--- config.mk ---
export PLATFORM = asap7
export DESIGN_NAME = ball_motion_engine_flat
export DESIGN_NICKNAME = d
export VERILOG_FILES = /design/src/rtl/ball_motion_engine_if.sv /design/src/rtl/ball_motion_engine.sv /design/src/flat_wrapper.sv
export SDC_FILE = /design/constraint.sdc
export NUM_CORES = 1
export LEC_CHECK = 0
export BUFFER_PORTS_ARGS = -buffer_cell BUFx4_ASAP7_75t_R
export CAP_MARGIN = 10
export CORE_MARGIN = 2
export CORE_UTILIZATION = 50
export CORNER = BC
export DETAILED_ROUTE_END_ITERATION = 8
export HOLD_SLACK_MARGIN = 2.0
export PLACE_DENSITY = 0.75
export SYNTH_ARGS = -nofsm -noshare
export SYNTH_HDL_FRONTEND = slang
export SYNTH_SLANG_ARGS = --single-unit
--- constraint.sdc ---
# times in ps, capacitances in fF
create_clock -name clk_100MHz -period 329 [get_ports clk_100MHz]
set_input_delay 0 -clock clk_100MHz [delete_from_list [all_inputs] [get_ports clk_100MHz]]
set_output_delay 0 -clock clk_100MHz [all_outputs]
set_load 2 [all_outputs]
--- src/rtl/ball_motion_engine_if.sv ---
// rtl/ball_motion_engine_if.sv - scan, paddle and ball signals shared with the pong pipeline
interface ball_motion_engine_if;
  logic       clk_VGA;
  logic [9:0] H_count;
  logic [9:0] V_count;
  logic       vid_on;
  logic       serve;
  logic [9:0] lpad_y;
  logic [9:0] rpad_y;
  logic [9:0] ball_x;
  logic [9:0] ball_y;
  logic       ball_on;
  logic       score_l;
  logic       score_r;
  logic       play;

  modport master (
    output clk_VGA, H_count, V_count, vid_on, serve, lpad_y, rpad_y,
    input  ball_x, ball_y, ball_on, score_l, score_r, play
  );

  modport slave (
    input  clk_VGA, H_count, V_count, vid_on, serve, lpad_y, rpad_y,
    output ball_x, ball_y, ball_on, score_l, score_r, play
  );
endinterface

--- src/rtl/ball_motion_engine.sv ---
// rtl/ball_motion_engine.sv - ball position, bounces, paddle hits and point detection per frame
module ball_motion_engine #(
  parameter int unsigned BALL_SIZE   = 8,
  parameter int unsigned SPEED       = 2,
  parameter int unsigned LPAD_X      = 32,
  parameter int unsigned RPAD_X      = 600,
  parameter int unsigned PAD_W       = 4,
  parameter int unsigned PAD_H       = 72,
  parameter int unsigned HOLD_FRAMES = 60
) (
  input logic clk_100MHz,
  input logic rst,
  ball_motion_engine_if.slave bus
);

  localparam int unsigned HW = $clog2(HOLD_FRAMES + 1);

  // 11-bit constants so every sum and compare has headroom above the 10-bit range
  localparam logic [10:0] BS     = 11'(BALL_SIZE);
  localparam logic [10:0] SP     = 11'(SPEED);
  localparam logic [10:0] LFACE  = 11'(LPAD_X + PAD_W);
  localparam logic [10:0] RFACE  = 11'(RPAD_X);
  localparam logic [10:0] PH     = 11'(PAD_H);
  localparam logic [10:0] SCR_W  = 11'd640;
  localparam logic [10:0] SCR_H  = 11'd480;
  localparam logic [9:0]  X_MID  = 10'((640 - BALL_SIZE) / 2);
  localparam logic [9:0]  Y_MID  = 10'((480 - BALL_SIZE) / 2);
  localparam logic [9:0]  Y_BOT  = 10'(480 - BALL_SIZE);
  localparam logic [9:0]  X_RHIT = 10'(RPAD_X - BALL_SIZE);
  localparam logic [HW-1:0] HOLD_LAST = HW'(HOLD_FRAMES - 1);

  typedef enum logic [1:0] {S_IDLE, S_PLAY, S_SCORED} state_t;

  state_t        state_q, state_d;
  logic [9:0]    x_q, x_d, y_q, y_d;
  logic          dx_q, dx_d;        // 1 = moving right
  logic          dy_q, dy_d;        // 1 = moving down
  logic          sdir_q, sdir_d;    // direction of the next serve, 1 = right
  logic [HW-1:0] hold_q, hold_d;
  logic          sl_q, sl_d, sr_q, sr_d;

  logic          frame_tick;
  logic [10:0]   x11, y11, lp11, rp11, h11, v11;
  logic          ov_l, ov_r;
  logic [9:0]    y_mv, x_mv;
  logic          dy_mv, dx_mv;
  logic          miss_l, miss_r;

  assign frame_tick = bus.clk_VGA && (bus.H_count == 10'd0) && (bus.V_count == 10'd480);

  assign x11  = {1'b0, x_q};
  assign y11  = {1'b0, y_q};
  assign lp11 = {1'b0, bus.lpad_y};
  assign rp11 = {1'b0, bus.rpad_y};
  assign h11  = {1'b0, bus.H_count};
  assign v11  = {1'b0, bus.V_count};

  // paddle overlap uses the ball's y before this frame's move
  assign ov_l = (y11 + BS > lp11) && (y11 < lp11 + PH);
  assign ov_r = (y11 + BS > rp11) && (y11 < rp11 + PH);

  // candidate y and dy for this frame, including wall bounces
  always_comb begin
    y_mv  = y_q;
    dy_mv = dy_q;
    if (dy_q) begin
      if (y11 + BS + SP >= SCR_H) begin
        y_mv  = Y_BOT;
        dy_mv = 1'b0;
      end else begin
        y_mv = y_q + SP[9:0];
      end
    end else begin
      if (y11 <= SP) begin
        y_mv  = 10'd0;
        dy_mv = 1'b1;
      end else begin
        y_mv = y_q - SP[9:0];
      end
    end
  end

  // candidate x and dx for this frame, paddle hits and missed balls
  always_comb begin
    x_mv   = x_q;
    dx_mv  = dx_q;
    miss_l = 1'b0;
    miss_r = 1'b0;
    if (!dx_q) begin
      // x >= face guarantees x - SPEED < face can be tested as x < face + SPEED without wrap
      if ((x11 >= LFACE) && (x11 < LFACE + SP) && ov_l) begin
        x_mv  = LFACE[9:0];
        dx_mv = 1'b1;
      end else if (x11 < SP) begin
        miss_l = 1'b1;
      end else begin
        x_mv = x_q - SP[9:0];
      end
    end else begin
      if ((x11 + BS <= RFACE) && (x11 + BS + SP > RFACE) && ov_r) begin
        x_mv  = X_RHIT;
        dx_mv = 1'b0;
      end else if (x11 + BS + SP > SCR_W) begin
        miss_r = 1'b1;
      end else begin
        x_mv = x_q + SP[9:0];
      end
    end
  end

  // next-state logic: serve, play, hold after a point; nothing changes between frames
  always_comb begin
    state_d = state_q;
    x_d     = x_q;
    y_d     = y_q;
    dx_d    = dx_q;
    dy_d    = dy_q;
    sdir_d  = sdir_q;
    hold_d  = hold_q;
    sl_d    = 1'b0;
    sr_d    = 1'b0;
    if (frame_tick) begin
      case (state_q)
        S_IDLE: begin
          if (bus.serve) begin
            state_d = S_PLAY;
            dx_d    = sdir_q;
            dy_d    = 1'b1;
          end
        end
        S_PLAY: begin
          if (miss_l || miss_r) begin
            // a point freezes the ball: neither x nor y moves on this frame
            state_d = S_SCORED;
            hold_d  = '0;
            sr_d    = miss_l;
            sl_d    = miss_r;
            sdir_d  = miss_l;
          end else begin
            x_d  = x_mv;
            dx_d = dx_mv;
            y_d  = y_mv;
            dy_d = dy_mv;
          end
        end
        S_SCORED: begin
          hold_d = hold_q + 1'b1;
          if (hold_q == HOLD_LAST) begin
            state_d = S_IDLE;
            x_d     = X_MID;
            y_d     = Y_MID;
            hold_d  = '0;
          end
        end
        default: state_d = S_IDLE;
      endcase
    end
  end

  // state and ball registers, asynchronously cleared to the centred idle ball
  always_ff @(posedge clk_100MHz or posedge rst) begin
    if (rst) begin
      state_q <= S_IDLE;
      x_q     <= X_MID;
      y_q     <= Y_MID;
      dx_q    <= 1'b1;
      dy_q    <= 1'b1;
      sdir_q  <= 1'b1;
      hold_q  <= '0;
      sl_q    <= 1'b0;
      sr_q    <= 1'b0;
    end else begin
      state_q <= state_d;
      x_q     <= x_d;
      y_q     <= y_d;
      dx_q    <= dx_d;
      dy_q    <= dy_d;
      sdir_q  <= sdir_d;
      hold_q  <= hold_d;
      sl_q    <= sl_d;
      sr_q    <= sr_d;
    end
  end

  assign bus.ball_x  = x_q;
  assign bus.ball_y  = y_q;
  assign bus.score_l = sl_q;
  assign bus.score_r = sr_q;
  assign bus.play    = (state_q == S_PLAY);
  assign bus.ball_on = bus.vid_on &&
                       (h11 >= x11) && (h11 <= x11 + BS - 11'd1) &&
                       (v11 >= y11) && (v11 <= y11 + BS - 11'd1);

endmodule

--- src/flat_wrapper.sv ---
// flat-port wrapper written by rule: the top's interface ports become plain ports
module ball_motion_engine_flat 
#(
  parameter int unsigned BALL_SIZE   = 8,
  parameter int unsigned SPEED       = 2,
  parameter int unsigned LPAD_X      = 32,
  parameter int unsigned RPAD_X      = 600,
  parameter int unsigned PAD_W       = 4,
  parameter int unsigned PAD_H       = 72,
  parameter int unsigned HOLD_FRAMES = 60
)
  (clk_100MHz, rst, bus_clk_VGA, bus_H_count, bus_V_count, bus_vid_on, bus_serve, bus_lpad_y, bus_rpad_y, bus_ball_x, bus_ball_y, bus_ball_on, bus_score_l, bus_score_r, bus_play);
  ball_motion_engine_if bus_i ();
  input logic clk_100MHz;
  input logic rst;
  input wire logic [$bits(bus_i.clk_VGA)-1:0] bus_clk_VGA;
  input wire logic [$bits(bus_i.H_count)-1:0] bus_H_count;
  input wire logic [$bits(bus_i.V_count)-1:0] bus_V_count;
  input wire logic [$bits(bus_i.vid_on)-1:0] bus_vid_on;
  input wire logic [$bits(bus_i.serve)-1:0] bus_serve;
  input wire logic [$bits(bus_i.lpad_y)-1:0] bus_lpad_y;
  input wire logic [$bits(bus_i.rpad_y)-1:0] bus_rpad_y;
  output wire logic [$bits(bus_i.ball_x)-1:0] bus_ball_x;
  output wire logic [$bits(bus_i.ball_y)-1:0] bus_ball_y;
  output wire logic [$bits(bus_i.ball_on)-1:0] bus_ball_on;
  output wire logic [$bits(bus_i.score_l)-1:0] bus_score_l;
  output wire logic [$bits(bus_i.score_r)-1:0] bus_score_r;
  output wire logic [$bits(bus_i.play)-1:0] bus_play;
  assign bus_i.clk_VGA = bus_clk_VGA;
  assign bus_i.H_count = bus_H_count;
  assign bus_i.V_count = bus_V_count;
  assign bus_i.vid_on = bus_vid_on;
  assign bus_i.serve = bus_serve;
  assign bus_i.lpad_y = bus_lpad_y;
  assign bus_i.rpad_y = bus_rpad_y;
  assign bus_ball_x = bus_i.ball_x;
  assign bus_ball_y = bus_i.ball_y;
  assign bus_ball_on = bus_i.ball_on;
  assign bus_score_l = bus_i.score_l;
  assign bus_score_r = bus_i.score_r;
  assign bus_play = bus_i.play;
  ball_motion_engine #(.BALL_SIZE(BALL_SIZE), .SPEED(SPEED), .LPAD_X(LPAD_X), .RPAD_X(RPAD_X), .PAD_W(PAD_W), .PAD_H(PAD_H), .HOLD_FRAMES(HOLD_FRAMES)) u_core (.clk_100MHz(clk_100MHz), .rst(rst), .bus(bus_i));
endmodule
Yosys cells after proc, flatten, opt, wreduce, memory -nomap -nowiden --
Cells that the tools add are included.
Storage, ports and cells: input bits 45, output and inout port bits 24, logic and storage cells 116, bits in registers 33
Operators by class: equal/unequal tests 10, reduce and logical (&&, ||, !) cells 23, order comparisons 16, multiplexer cells 45, $add $sub $neg 13
Operators by type and width (count):
- $mux W10 | 12
- $pmux W10 S2 | 2
- $add A10 B4 Y11 const B | 2
- $add A10 B7 Y11 const B | 2
- $add A11 B2 Y11 const B | 2
- $gt A11 B10 Y1 | 2
- $gt A11 B10 Y1 const B | 2
- $le A10 B11 Y1 | 2
- $lt A10 B11 Y1 | 2
- $mux W1 | 22
- $sub A11 B1 Y11 const B | 2
- $add A10 B2 Y10 const B | 2
- $ge A10 B10 Y1 | 2
- $sub A10 B2 Y10 const B | 2
- $logic_and A1 B1 Y1 | 12
- $mux W6 | 2
- $pmux W6 S2 | 1
- $reduce_and A4 Y1 | 3
- $ge A11 B9 Y1 const B | 1
- $le A11 B10 Y1 const B | 1
- $eq A10 B9 Y1 const B | 1
- $ge A10 B6 Y1 const B | 1
- $le A10 B2 Y1 const B | 1
- $logic_not A10 Y1 | 1
- 18 further kinds | 25

Logic depth before layout (Yosys ltp) --
Gate-level depths: netlist of the first run.
word-level depth 11, depth in mapped cells 14, mapped depth without buffers 12

Worst setup path before layout of the first run --
Ideal clock, no wire load.
kind reg-to-reg, start reg u_core.x_q[3], in the netlist u_core.bus.ball_x[3], end reg u_core.x_q[1], in the netlist u_core.bus.ball_x[1], arrival time 334.6 ps, path buffers 1, clock period less this slack 349.3 ps, setup time 14.7 ps, required time 314.3 ps, cell stages (with the launch flop) 13, path slack -20.3 ps, path through DFFASRHQNx1 > BUFx2 > OR4x1 > OR3x1 > INVx1 > FAx1 > AO211x2 > OAI21x1 > AND2x2 > AOI211x1 > AND2x4 > OA211x2 > AO22x2
On the way: cells in the longest elaborated chain, start to end 10, elaborated cells on any way between the ends 28, those cells by class 2 x add/sub; 6 x order compare; 3 x eq/ne; 11 x mux; 6 x reduce/logical
RTL lines:
- start: declaration | RTL line ball_motion_engine.sv:35 | logic [9:0] x_q, x_d, y_q, y_d;
- start signal: assignment | RTL line ball_motion_engine.sv:164 | x_q <= X_MID;
- start signal: assignment | RTL line ball_motion_engine.sv:174 | x_q <= x_d;
- $add A10 B4 Y11 | RTL line ball_motion_engine.sv:100, ball_motion_engine.sv:103
- $add A11 B2 Y11 | RTL line ball_motion_engine.sv:100, ball_motion_engine.sv:103
- $gt A11 B10 Y1 | RTL line ball_motion_engine.sv:100 | if ((x11 + BS <= RFACE) && (x11 + BS + SP > RFACE) && ov_r) begin
- $logic_and A1 B1 Y1 (2 in a row) | RTL line ball_motion_engine.sv:100
- $mux W1 | RTL line ball_motion_engine.sv:100
- $mux W1 | RTL line ball_motion_engine.sv:89 | if (!dx_q) begin
- $logic_or A1 B1 Y1 | RTL line ball_motion_engine.sv:132 | if (miss_l || miss_r) begin
- $ne A2 B2 Y1 (no source line)
- $reduce_and A6 Y1 (no source line)
Several ways; a longest one is shown, not always the timed one. The select of a mux whose other input is x is not followed. A chain may end at the register's enable or synchronous reset.

Worst setup path after layout of the first run --
start reg u_core.x_q[6], in the netlist u_core.bus.ball_x[6], end reg u_core.x_q[1], in the netlist u_core.bus.ball_x[1]
Same word-level chain as after synthesis.

==> results.py, run 1 <==
metrics = {
    "synth": {
        "avgSynthCellArea_um2": 0.1182,
        "yosysWarnings": 1,
        "synth_comb_area_leader": "compound AO/OA/AOI/OAI gates",
        "synthAdderAreaFrac_pct": 3.712,
        "ys_ff_latch": 31,
        "synth-compound-area-share_pct": 34.39,
        "synth.distinct_cells": 43,
        "async_reset_ff_share_pct": 100.0,
        "ys_seq_area_share_pct": 17.00,
        "netlist_instances": 585,
        "syn_area_um2": 69.14,
        "ys.flop_type": "DFFASRHQNx1",
        "synth_xor_area_share_pct": 10.44,
        "yosys.area_share.simple_pct": 25.79,
    },
    "floorplanning": {
        "row_count": 42,
        "start_util_pct": 52.27,
        "core-area_um2": 132.3,
        "die-area_um2": 248.3,
        "ios": 69,
        "dieHeight_um": 15.76,
        "die_w_um": 15.76,
    },
    "timing": {
        "hold_viol_final": 0,
        "skew_ps": 2.605,
        "tightest_slew_ps": 183.3,
        "finalSetupViolCount": 0,
        "slew_headroom_pct": 42.72,
        "min_period_ps": 322.2,
        "tns_ps": 0,
        "max_freq_ghz": 3.103,
        "rsz0062_at_grt": "false",
        "fin_hold_ws_ps": 6.440,
        "drv_slew": 0,
        "finalCritPeriodShare_pct": 97.94,
    },
    "drt": {
        "wl_m4_um": 226,
        "antenna_left": 0,
        "wl_m3_um": 831,
        "drt_wl_total_um": 1731,
        "drtIter0Drc": 177,
        "drc": 0,
        "routedWlPerCell_um": 2.272,
        "via_count": 6077,
        "viasPerCell": 7.975,
        "dr.pass1.iters": 5,
        "wl_m2_um": 626,
    },
    "worst_setup_path": {
        "path_max_fanout": 6,
        "path_cells": "OR3x1 -> OR5x1 -> INVx1 -> FAx1 -> AO211x2 -> OAI21x1 -> AND2x4 -> AOI211x1 -> AND2x4 -> OA211x2 -> AO22x2",
        "crit_type": "flip-flop to flip-flop",
        "worstPathArrival_ps": 350,
        "end_kind": "flip-flop",
        "cp_common_cell": "AND2x4",
        "start_kind": "flip-flop",
        "worstPathRequired_ps": 357,
        "cpMaxStageDelayCell": "DFFASRHQNx1",
        "timing.critical_path.slowest_cell_delay_ps": 48,
    },
    "power": {
        "p_leak_nw": 56.48,
        "cellPowerDensity_mw_per_mm2": 4100,
        "peakVddDrop_mv": 2.001,
        "power.total_mw": 0.3295,
    },
    "global_route": {
        "grt_pass1_wl_um": 2714,
        "grt-ovfl-total": 0,
        "track_usage_pct": 8.194,
        "grt_max_degree": 25,
        "grt_pass1_vias": 5311,
    },
    "clock_tree": {
        "cts_max_path_buffers": 2,
        "clk_latency_ps": 41,
        "root_buffer": "BUFx4",
        "cts.sinks": 31,
        "htree_levels": 2,
        "cts_tree": "built",
        "clk_pin_slew_ps": 16,
        "cts_buffers": 5,
    },
    "layout": {
        "drive_above_1_share_pct": 46.31,
        "area_delta_synth_final_pct": 16.26,
        "mostFrequentLayoutCells": "71 x BUFx4, 55 x INVx1, 44 x OA21x2, 39 x AO21x1, 34 x BUFx3",
        "final_common_cell": "BUFx4",
        "num-fill-cells": 736,
        "nNetsFinal": 723,
        "final_util_pct": 60.77,
        "num_antenna_cells": 0,
        "fin_cells": 762,
    },
    "flow_run": {
        "drv_cap": 0,
    },
    "placed_design": {
        "portBuffers": 66,
        "hpwl_um": 1412,
        "place_inst": 749,
        "place.gp.congestion": 0.5837,
    },
    "min_path": {
        "hold_class": "input pin to asynchronous set/reset pin",
    },
    "status": {
        "status": "completed",
    },
}
## final cells by class
class                      instances  area (um2)  share of cell area [%]
clock buffer                       7      0.9185                   1.143
sequential                        31       11.75                   14.62
tap                               84       2.449                   3.047
tie                               33       1.443                   1.796
clock inverter                     1     0.07290                 0.09069
inverter                          55       2.406                   2.993
multi-input combinational        450       51.48                   64.05
timing repair buffer             101       9.856                   12.26
## state kept, by name, indices dropped and copies added, names as in the netlist
name                cells
u_core.sdir_q           1
u_core.bus.score_l      1
u_core.bus.ball_x       9
u_core.hold_q           6
u_core.dx_q             1
u_core.state_q          2
u_core.bus.score_r      1
u_core.bus.ball_y       9
u_core.dy_q             1
## worst max-delay path, delay by kind of cell, from the launching register on
family / cells / cell delay [ps]
buffers and inverters: 1 / 10
AND/OR/NAND/NOR: 4 / 107
adder cells (fa/ha/maj): 1 / 44
flip-flops: 1 / 48
AO/OA/AOI/OAI: 5 / 97
## cells in the mapped netlist (2+ instances only)
| cell type | count | area, um2 |
|---|---|---|
| OA211x2 | 16 | 1.866 |
| NAND2x1 | 20 | 1.750 |
| XOR2x2 | 13 | 2.085 |
| OR3x1 | 33 | 2.887 |
| DFFASRHQNx1 | 31 | 11.75 |
| OR3x2 | 2 | 0.2041 |
| BUFx3 | 2 | 0.1750 |
| OR2x2 | 25 | 2.187 |
| OA21x2 | 44 | 4.491 |
| AND4x1 | 4 | 0.4082 |
| AOI22x1 | 2 | 0.2916 |
| MAJx2 | 18 | 2.362 |
| XNOR2x2 | 32 | 5.132 |
| AOI211x1 | 7 | 1.225 |
| OA22x2 | 8 | 1.166 |
| AO21x1 | 39 | 3.412 |
| AND5x1 | 6 | 0.6998 |
| OAI21x1 | 14 | 1.633 |
| AO32x1 | 8 | 0.9331 |
| INVx1 | 55 | 2.406 |
| OR4x1 | 10 | 1.021 |
| AOI221x1 | 3 | 0.6124 |
| OR5x1 | 5 | 0.5832 |
| AO211x2 | 4 | 0.9331 |
| NOR3x1 | 5 | 0.8019 |
| AND2x2 | 30 | 2.624 |
| NAND3x1 | 2 | 0.3208 |
| AO221x1 | 16 | 2.333 |
| AOI21x1 | 14 | 1.633 |
| BUFx2 | 44 | 3.208 |
| NOR2x1 | 23 | 2.012 |
| OA31x2 | 4 | 0.8748 |
| AND3x1 | 25 | 2.187 |
| OAI22x1 | 3 | 0.4374 |
| AO22x1 | 7 | 0.9185 |
| AO222x2 | 4 | 0.6998 |
## what timing repair did
| action | 4_1_cts | 5_1_grt |
|---|---|---|
| resized for setup | 0 | 2 |
| setup buffers | 2 | 3 |
| hold buffers | 0 | 0 |
| pin swaps | 1 | 4 |
| endpoints found under the setup margin | 4 | 5 |
## cell families after synthesis
kind of cell | Yosys count
DFF | 31
adders and majority gates | 19
buffers and inverters | 102
xor gates and xnor gates | 45
and+or+nand+nor | 191
other | 2
AOI/OAI and AO/OA | 195
## stage by stage
| step | area (um2) | worst slack, ps |
|---|---|---|
| finish | 80.38 | 6.773 |
| global placement | 78.82 | 1.166 |
| detailed placement | 78.82 | -4.891 |
| global route | 80.38 | 1.105 |
| floorplan | 70.52 | -15.64 |
| CTS | 79.99 | 3.580 |
## report_power, final
group	switching [mW]	leakage [nW]	internal [mW]
sequential	0.00000107	3.54	0.0979
combinational	0.0479	52.1	0.0603
clock	0.0516	0.810	0.0718
## per-layer routing
| metal | up-vias | track usage [%] | part of all wire [%] |
|---|---|---|---|
| M1 | 2261 | - | - |
| M4 | 43 | 2.293 | 13 |
| M2 | 3320 | 20.04 | 36 |
| M3 | 453 | 15.97 | 48 |
| M6 | 0 | 0 | 0 |
| M7 | - | 0 | 0 |
| M5 | 0 | 1.299 | 2.7 |
## worst paths after layout
path                                                  start                                to  slack [ps]  cells past startpoint
max                        u_core.bus.ball_x[6]$_DFFE_PP0P_  u_core.bus.ball_x[1]$_DFFE_PP0P_           7                     11
min                                                     rst  u_core.bus.ball_x[7]$_DFFE_PP0P_           6                      2
max reg2reg                u_core.bus.ball_x[6]$_DFFE_PP0P_  u_core.bus.ball_x[1]$_DFFE_PP0P_           7                     11
min reg2reg                       u_core.sdir_q$_DFFE_PP1P_         u_core.sdir_q$_DFFE_PP1P_          42                      1
max in group asynchronous                               rst      u_core.hold_q[2]$_DFFE_PP0P_         249                      3
min in group clk_100MHz                      bus_V_count[2]         u_core.sdir_q$_DFFE_PP1P_          13                      4
Note: power is estimated with default switching activity, not from simulation.
==> inputs of run 2 (changes only) <==
PLACE_DENSITY = 0.8   (was 0.75)
==> results.py, run 2 (synthesized netlist as in run 1, its figures left out) <==
metrics = {
    "status": {
        "status": "completed",
    },
    "layout": {
        "area_delta_synth_final_pct": 16.28,
        "num_antenna_cells": 0,
        "drive_above_1_share_pct": 46.39,
        "mostFrequentLayoutCells": "71 x BUFx4, 55 x INVx1, 44 x OA21x2, 39 x AO21x1, 34 x BUFx3",
        "num-fill-cells": 735,
        "fin_cells": 763,
        "multiInputGateArea_um2": 51.48,
        "seq_area_um2": 11.75,
        "nNetsFinal": 724,
        "final_common_cell": "BUFx4",
    },
    "power": {
        "p_switching_mw": 0.09762,
        "combinationalPowerShare_pct": 33.4,
        "clkPwrFrac_pct": 36.3,
        "cellPowerDensity_mw_per_mm2": 4022,
        "peakVddDrop_mv": 1.558,
        "p_sw_share_pct": 30.19,
        "power.total_mw": 0.3234,
        "intPower_mw": 0.2257,
        "p_leak_nw": 56.49,
        "power_frac_seq_pct": 30.3,
    },
    "global_route": {
        "grt_max_degree": 24,
        "busiest_layer": "M2",
        "grt-ovfl-total": 0,
        "grt_use_m2_pct": 17.70,
        "use_m3_pct": 16.72,
        "grt_pass1_wl_um": 2671,
        "gr-usage-m4_pct": 2.692,
        "grt_pass1_vias": 5305,
        "track_usage_pct": 8.071,
    },
    "worst_setup_path": {
        "reg2regPathDepth": 12,
        "worstPathRequired_ps": 357,
        "path_cells": "OR3x1 -> OR5x1 -> INVx1 -> FAx1 -> BUFx3 -> AO211x2 -> OAI21x1 -> AND2x4 -> AOI211x1 -> AND2x4 -> OA211x2 -> AO22x2",
        "end_kind": "flip-flop",
        "path_max_fanout": 6,
        "worstPathArrival_ps": 351,
        "r2r-end": "u_core.bus.ball_x[1]$_DFFE_PP0P_",
        "reg2reg_slack_ps": 6,
        "cp_common_cell": "AND2x4",
        "cpMaxStageDelayCell": "DFFASRHQNx1",
        "start_kind": "flip-flop",
        "crit_type": "flip-flop to flip-flop",
        "r2r_start": "u_core.bus.ball_x[6]$_DFFE_PP0P_",
        "timing.critical_path.slowest_cell_delay_ps": 48,
    },
    "drt": {
        "drc": 0,
        "viasPerCell": 7.945,
        "drtIter0Drc": 146,
        "routedWlPerCell_um": 2.252,
        "antenna_left": 0,
        "dr.pass1.iters": 4,
        "drt_wl_total_um": 1718,
        "wl_m2_um": 576,
        "wl_m4_um": 217,
        "via_count": 6062,
        "wl_m3_um": 858,
    },
    "floorplanning": {
        "start_util_pct": 52.27,
        "ios": 69,
        "dieHeight_um": 15.76,
        "die-area_um2": 248.3,
        "die_w_um": 15.76,
        "core-area_um2": 132.3,
        "row_count": 42,
    },
    "clock_tree": {
        "htree_levels": 2,
        "cts.sinks": 31,
        "root_buffer": "BUFx4",
        "cts_buffers": 5,
        "clk_latency_ps": 41,
        "clk_pin_slew_ps": 15,
        "cts_max_path_buffers": 2,
        "cts_tree": "built",
    },
    "timing": {
        "skew_ps": 2.228,
        "finalSetupViolCount": 0,
        "hold_viol_final": 0,
        "tns_ps": 0,
        "tightest_slew_ps": 119.8,
        "min_period_ps": 322.6,
        "slew_headroom_pct": 62.55,
        "finalCritPeriodShare_pct": 98.04,
        "max_freq_ghz": 3.100,
        "drv_slew": 0,
    },
    "min_path": {
        "hold_class": "input pin to asynchronous set/reset pin",
    },
    "placed_design": {
        "place_inst": 749,
        "hpwl_um": 1382,
        "place.gp.congestion": 0.5949,
        "portBuffers": 66,
    },
    "flow_run": {
        "drv_cap": 0,
    },
}
[run 2: layout make-up]
| type | count | share of cell area [%] |
|---|---|---|
| multi-input cells | 450 | 64.04 |
| flip-flops and latches | 31 | 14.62 |
| repair buffers | 102 | 12.35 |
| well taps | 84 | 3.047 |
| inverters | 55 | 2.992 |
| tie cells | 33 | 1.795 |
| clock buffers | 8 | 1.161 |
[run 2: repair_timing]
action | 4_1_cts | 5_1_grt
hold buffers | 1 | 0
endpoints found under the hold margin | 11 | 0
resized for setup | 0 | 2
setup endpoints to repair | 0 | 9
setup buffers | 0 | 5
[run 2: worst max-delay path by stage]
stage                                     startpoint                                to  slack [ps]  depth (start not counted)
floorplan           u_core.bus.ball_x[4]$_DFFE_PP1P_  u_core.bus.ball_x[1]$_DFFE_PP0P_         -16                         11
global placement    u_core.bus.ball_x[4]$_DFFE_PP1P_      u_core.hold_q[3]$_DFFE_PP0P_          11                         12
detailed placement  u_core.bus.ball_x[4]$_DFFE_PP1P_      u_core.hold_q[3]$_DFFE_PP0P_           5                         12
CTS                 u_core.bus.ball_x[6]$_DFFE_PP0P_      u_core.hold_q[3]$_DFFE_PP0P_           2                         12
global route        u_core.bus.ball_x[6]$_DFFE_PP0P_  u_core.bus.ball_x[1]$_DFFE_PP0P_          -2                         12
finish              u_core.bus.ball_x[6]$_DFFE_PP0P_  u_core.bus.ball_x[1]$_DFFE_PP0P_           6                         12
[run 2: critical path: cells and delay by family, from the launching register on]
family                     cells  cell delay [ps]
and+or+nand+nor                4              105
DFF                            1               48
adders and majority gates      1               35
buffers and inverters          2               29
AOI/OAI and AO/OA              5               89
[run 2: per-stage QoR]
step	hold slack [ps]	utilization (%)	setup slack, ps	instance area (um2)
4_1_cts	2.985	60.35	2.245	79.83
6_report	2.660	60.78	6.441	80.39
3_3_place_gp	34.20	59.59	11.17	78.82
5_1_grt	3.526	60.78	-1.880	80.39
2_1_floorplan	31.92	-	-15.64	70.52
3_5_place_dp	35.60	59.59	4.898	78.82
[run 2: metal layers]
metal | share of wire [%] | vias up
M4 | 13 | 62
M3 | 50 | 458
M1 | - | 2263
M6 | 0 | 0
M5 | 3.7 | 0
M7 | 0 | -
M2 | 34 | 3279
[run 2: power by group through the flow]
stage	clock network (mW)	registers, mW	logic (mW)
final	0.117	0.0980	0.108
after global routing	0.120	0.0979	0.112
after CTS	0.117	0.0980	0.108
after detailed placement	0	0.101	0.107
after global placement	0	0.101	0.106
after floorplan	0	0.101	0.0766
==> inputs of run 3 (changes only) <==
clock period = 270 ps   (was 329 ps; I/O delays follow)
==> results.py, run 3 (synthesized netlist as in run 1, its figures left out) <==
metrics = {
    "status": {
        "status": "finished with violations",
        "violations": "negative setup slack",
    },
    "floorplanning": {
        "start_util_pct": 52.27,
        "core-area_um2": 132.3,
        "die_w_um": 15.76,
        "row_count": 42,
        "dieHeight_um": 15.76,
        "die-area_um2": 248.3,
        "ios": 69,
    },
    "layout": {
        "final_common_cell": "BUFx3",
        "num-fill-cells": 658,
        "final_area_um2": 86.75,
        "mostFrequentLayoutCells": "80 x BUFx3, 70 x BUFx4, 53 x INVx1, 44 x OA21x2, 39 x AO21x1",
        "drive_above_1_share_pct": 51.62,
        "area_delta_synth_final_pct": 25.48,
        "num_antenna_cells": 0,
        "nNetsFinal": 785,
    },
    "worst_setup_path": {
        "path_cells": "OR4x2 -> OR3x1 -> INVx1 -> FAx1 -> BUFx3 -> AO211x2 -> OAI21x1 -> AND2x4 -> OAI21x1 -> OR3x2 -> XOR2x2 -> AND2x2",
        "path_max_fanout": 4,
        "crit_type": "flip-flop to flip-flop",
        "cpMaxStageDelayCell": "DFFASRHQNx1",
        "worstPathArrival_ps": 341,
        "cp_common_cell": "OAI21x1",
        "start_kind": "flip-flop",
        "path_buf_inv": 2,
        "timing.critical_path.slowest_cell_delay_ps": 50,
        "end_kind": "flip-flop",
        "cp_top_family": "simple AND/OR/NAND/NOR gates",
        "worstPathRequired_ps": 298,
    },
    "power": {
        "power.total_mw": 0.3957,
        "peakVddDrop_mv": 2.654,
        "p_leak_nw": 66.37,
        "cellPowerDensity_mw_per_mm2": 4561,
    },
    "clock_tree": {
        "cts.sinks": 31,
        "cts_max_path_buffers": 2,
        "clk_pin_slew_ps": 17,
        "cts_buffers": 5,
        "clk_latency_ps": 42,
        "root_buffer": "BUFx4",
        "htree_levels": 2,
        "cts_tree": "built",
    },
    "drt": {
        "antenna_left": 0,
        "via_count": 6409,
        "drc": 0,
        "dr.pass1.iters": 4,
        "drtIter0Drc": 173,
        "routedWlPerCell_um": 2.229,
        "drt_wl_total_um": 1837,
        "viasPerCell": 7.778,
    },
    "global_route": {
        "track_usage_pct": 8.600,
        "grt-ovfl-total": 0,
        "grt_pass1_vias": 5818,
        "grt_pass1_wl_um": 2865,
        "grt_max_degree": 23,
    },
    "timing": {
        "rsz0062_at_grt": "true",
        "skew_ps": 2.671,
        "finalCritPeriodShare_pct": 115.9,
        "tightest_slew_ps": 101.6,
        "max_freq_ghz": 3.195,
        "hold_viol_final": 0,
        "min_period_ps": 313.0,
        "drv_slew": 0,
        "tns_ps": -932.6,
        "slew_headroom_pct": 68.26,
        "fin_hold_ws_ps": 8.088,
        "layout_setup_ws_ps": -43.02,
        "finalSetupViolCount": 29,
    },
    "flow_run": {
        "drv_cap": 0,
    },
    "placed_design": {
        "placed_cell_area_um2": 83.28,
        "hpwl_um": 1468,
        "portBuffers": 66,
        "place.gp.congestion": 0.5828,
    },
    "min_path": {
        "hold_class": "input pin to asynchronous set/reset pin",
    },
}
==> run 3: path summary, 6_finish.rpt <==
| path | start | endpoint | slack (ps) | cells past startpoint |
|---|---|---|---|---|
| max reg2reg | u_core.bus.ball_x[4]$_DFFE_PP1P_ | u_core.hold_q[3]$_DFFE_PP0P_ | -43 | 12 |
| min | rst | u_core.bus.score_r$_DFF_PP0_ | 8 | 4 |
| max in group asynchronous | rst | u_core.bus.ball_y[6]$_DFFE_PP1P_ | 190 | 5 |
| max | u_core.bus.ball_x[4]$_DFFE_PP1P_ | u_core.hold_q[3]$_DFFE_PP0P_ | -43 | 12 |
| min in group clk_100MHz | bus_serve | u_core.state_q[1]$_DFFE_PP0P_ | 21 | 6 |
| min reg2reg | u_core.sdir_q$_DFFE_PP1P_ | u_core.sdir_q$_DFFE_PP1P_ | 43 | 1 |
==> run 3: final cells by class <==
class / count / area, um2 / share of cell area [%]
Timing Repair Buffer: 163 / 16.01 / 18.45
Inverter: 55 / 2.435 / 2.807
Clock inverter: 2 / 0.1750 / 0.2017
Tie cell: 33 / 1.443 / 1.664
Multi-Input combinational cell: 450 / 51.74 / 59.65
Clock buffer: 6 / 0.7436 / 0.8571
Tap cell: 84 / 2.449 / 2.824
Sequential cell: 31 / 11.75 / 13.55
==> run 3: worst reg2reg max path, delay by kind of cell, from the launching register on <==
kind / cells / stage delay, ps
fa+ha+maj: 1 / 31
simple gates: 5 / 123
buf+inv: 2 / 29
xor+xnor: 1 / 26
compound gates: 3 / 41
flops: 1 / 50
==> run 3: layer usage <==
layer	wire, um	vias up	global-route usage [%]
M1	-	2385	-
M2	604	3466	18.87
M3	922	494	18.45
M4	242	64	2.309
M5	67	0	1.694
M6	0	0	0
M7	0	-	0
==> run 3: power breakdown <==
part	internal [mW]	leakage (nW)	total [mW]	switching, mW
clock network	0.0737	0.739	0.143	0.0693
registers	0.119	3.54	0.119	0.00000117
logic	0.0753	62.1	0.133	0.0581
==> run 3: metrics by stage <==
stage          utilization, %  setup slack, ps  std cells
4_1_cts                 65.21           -40.58        820
6_report                65.59           -43.02        824
2_1_floorplan               -           -74.12        616
3_3_place_gp            62.96           -38.37        796
5_1_grt                 65.59           -48.31        824
3_5_place_dp            62.96           -45.62        796
==> run 3: timing repair <==
action | CTS | global route
gates cloned | 0 | 2
pin swaps | 20 | 11
hold buffers | 2 | 0
hold endpoints to repair | 14 | 0
setup buffers | 14 | 2
gates resized for setup | 20 | 5
setup endpoints to repair | 28 | 29
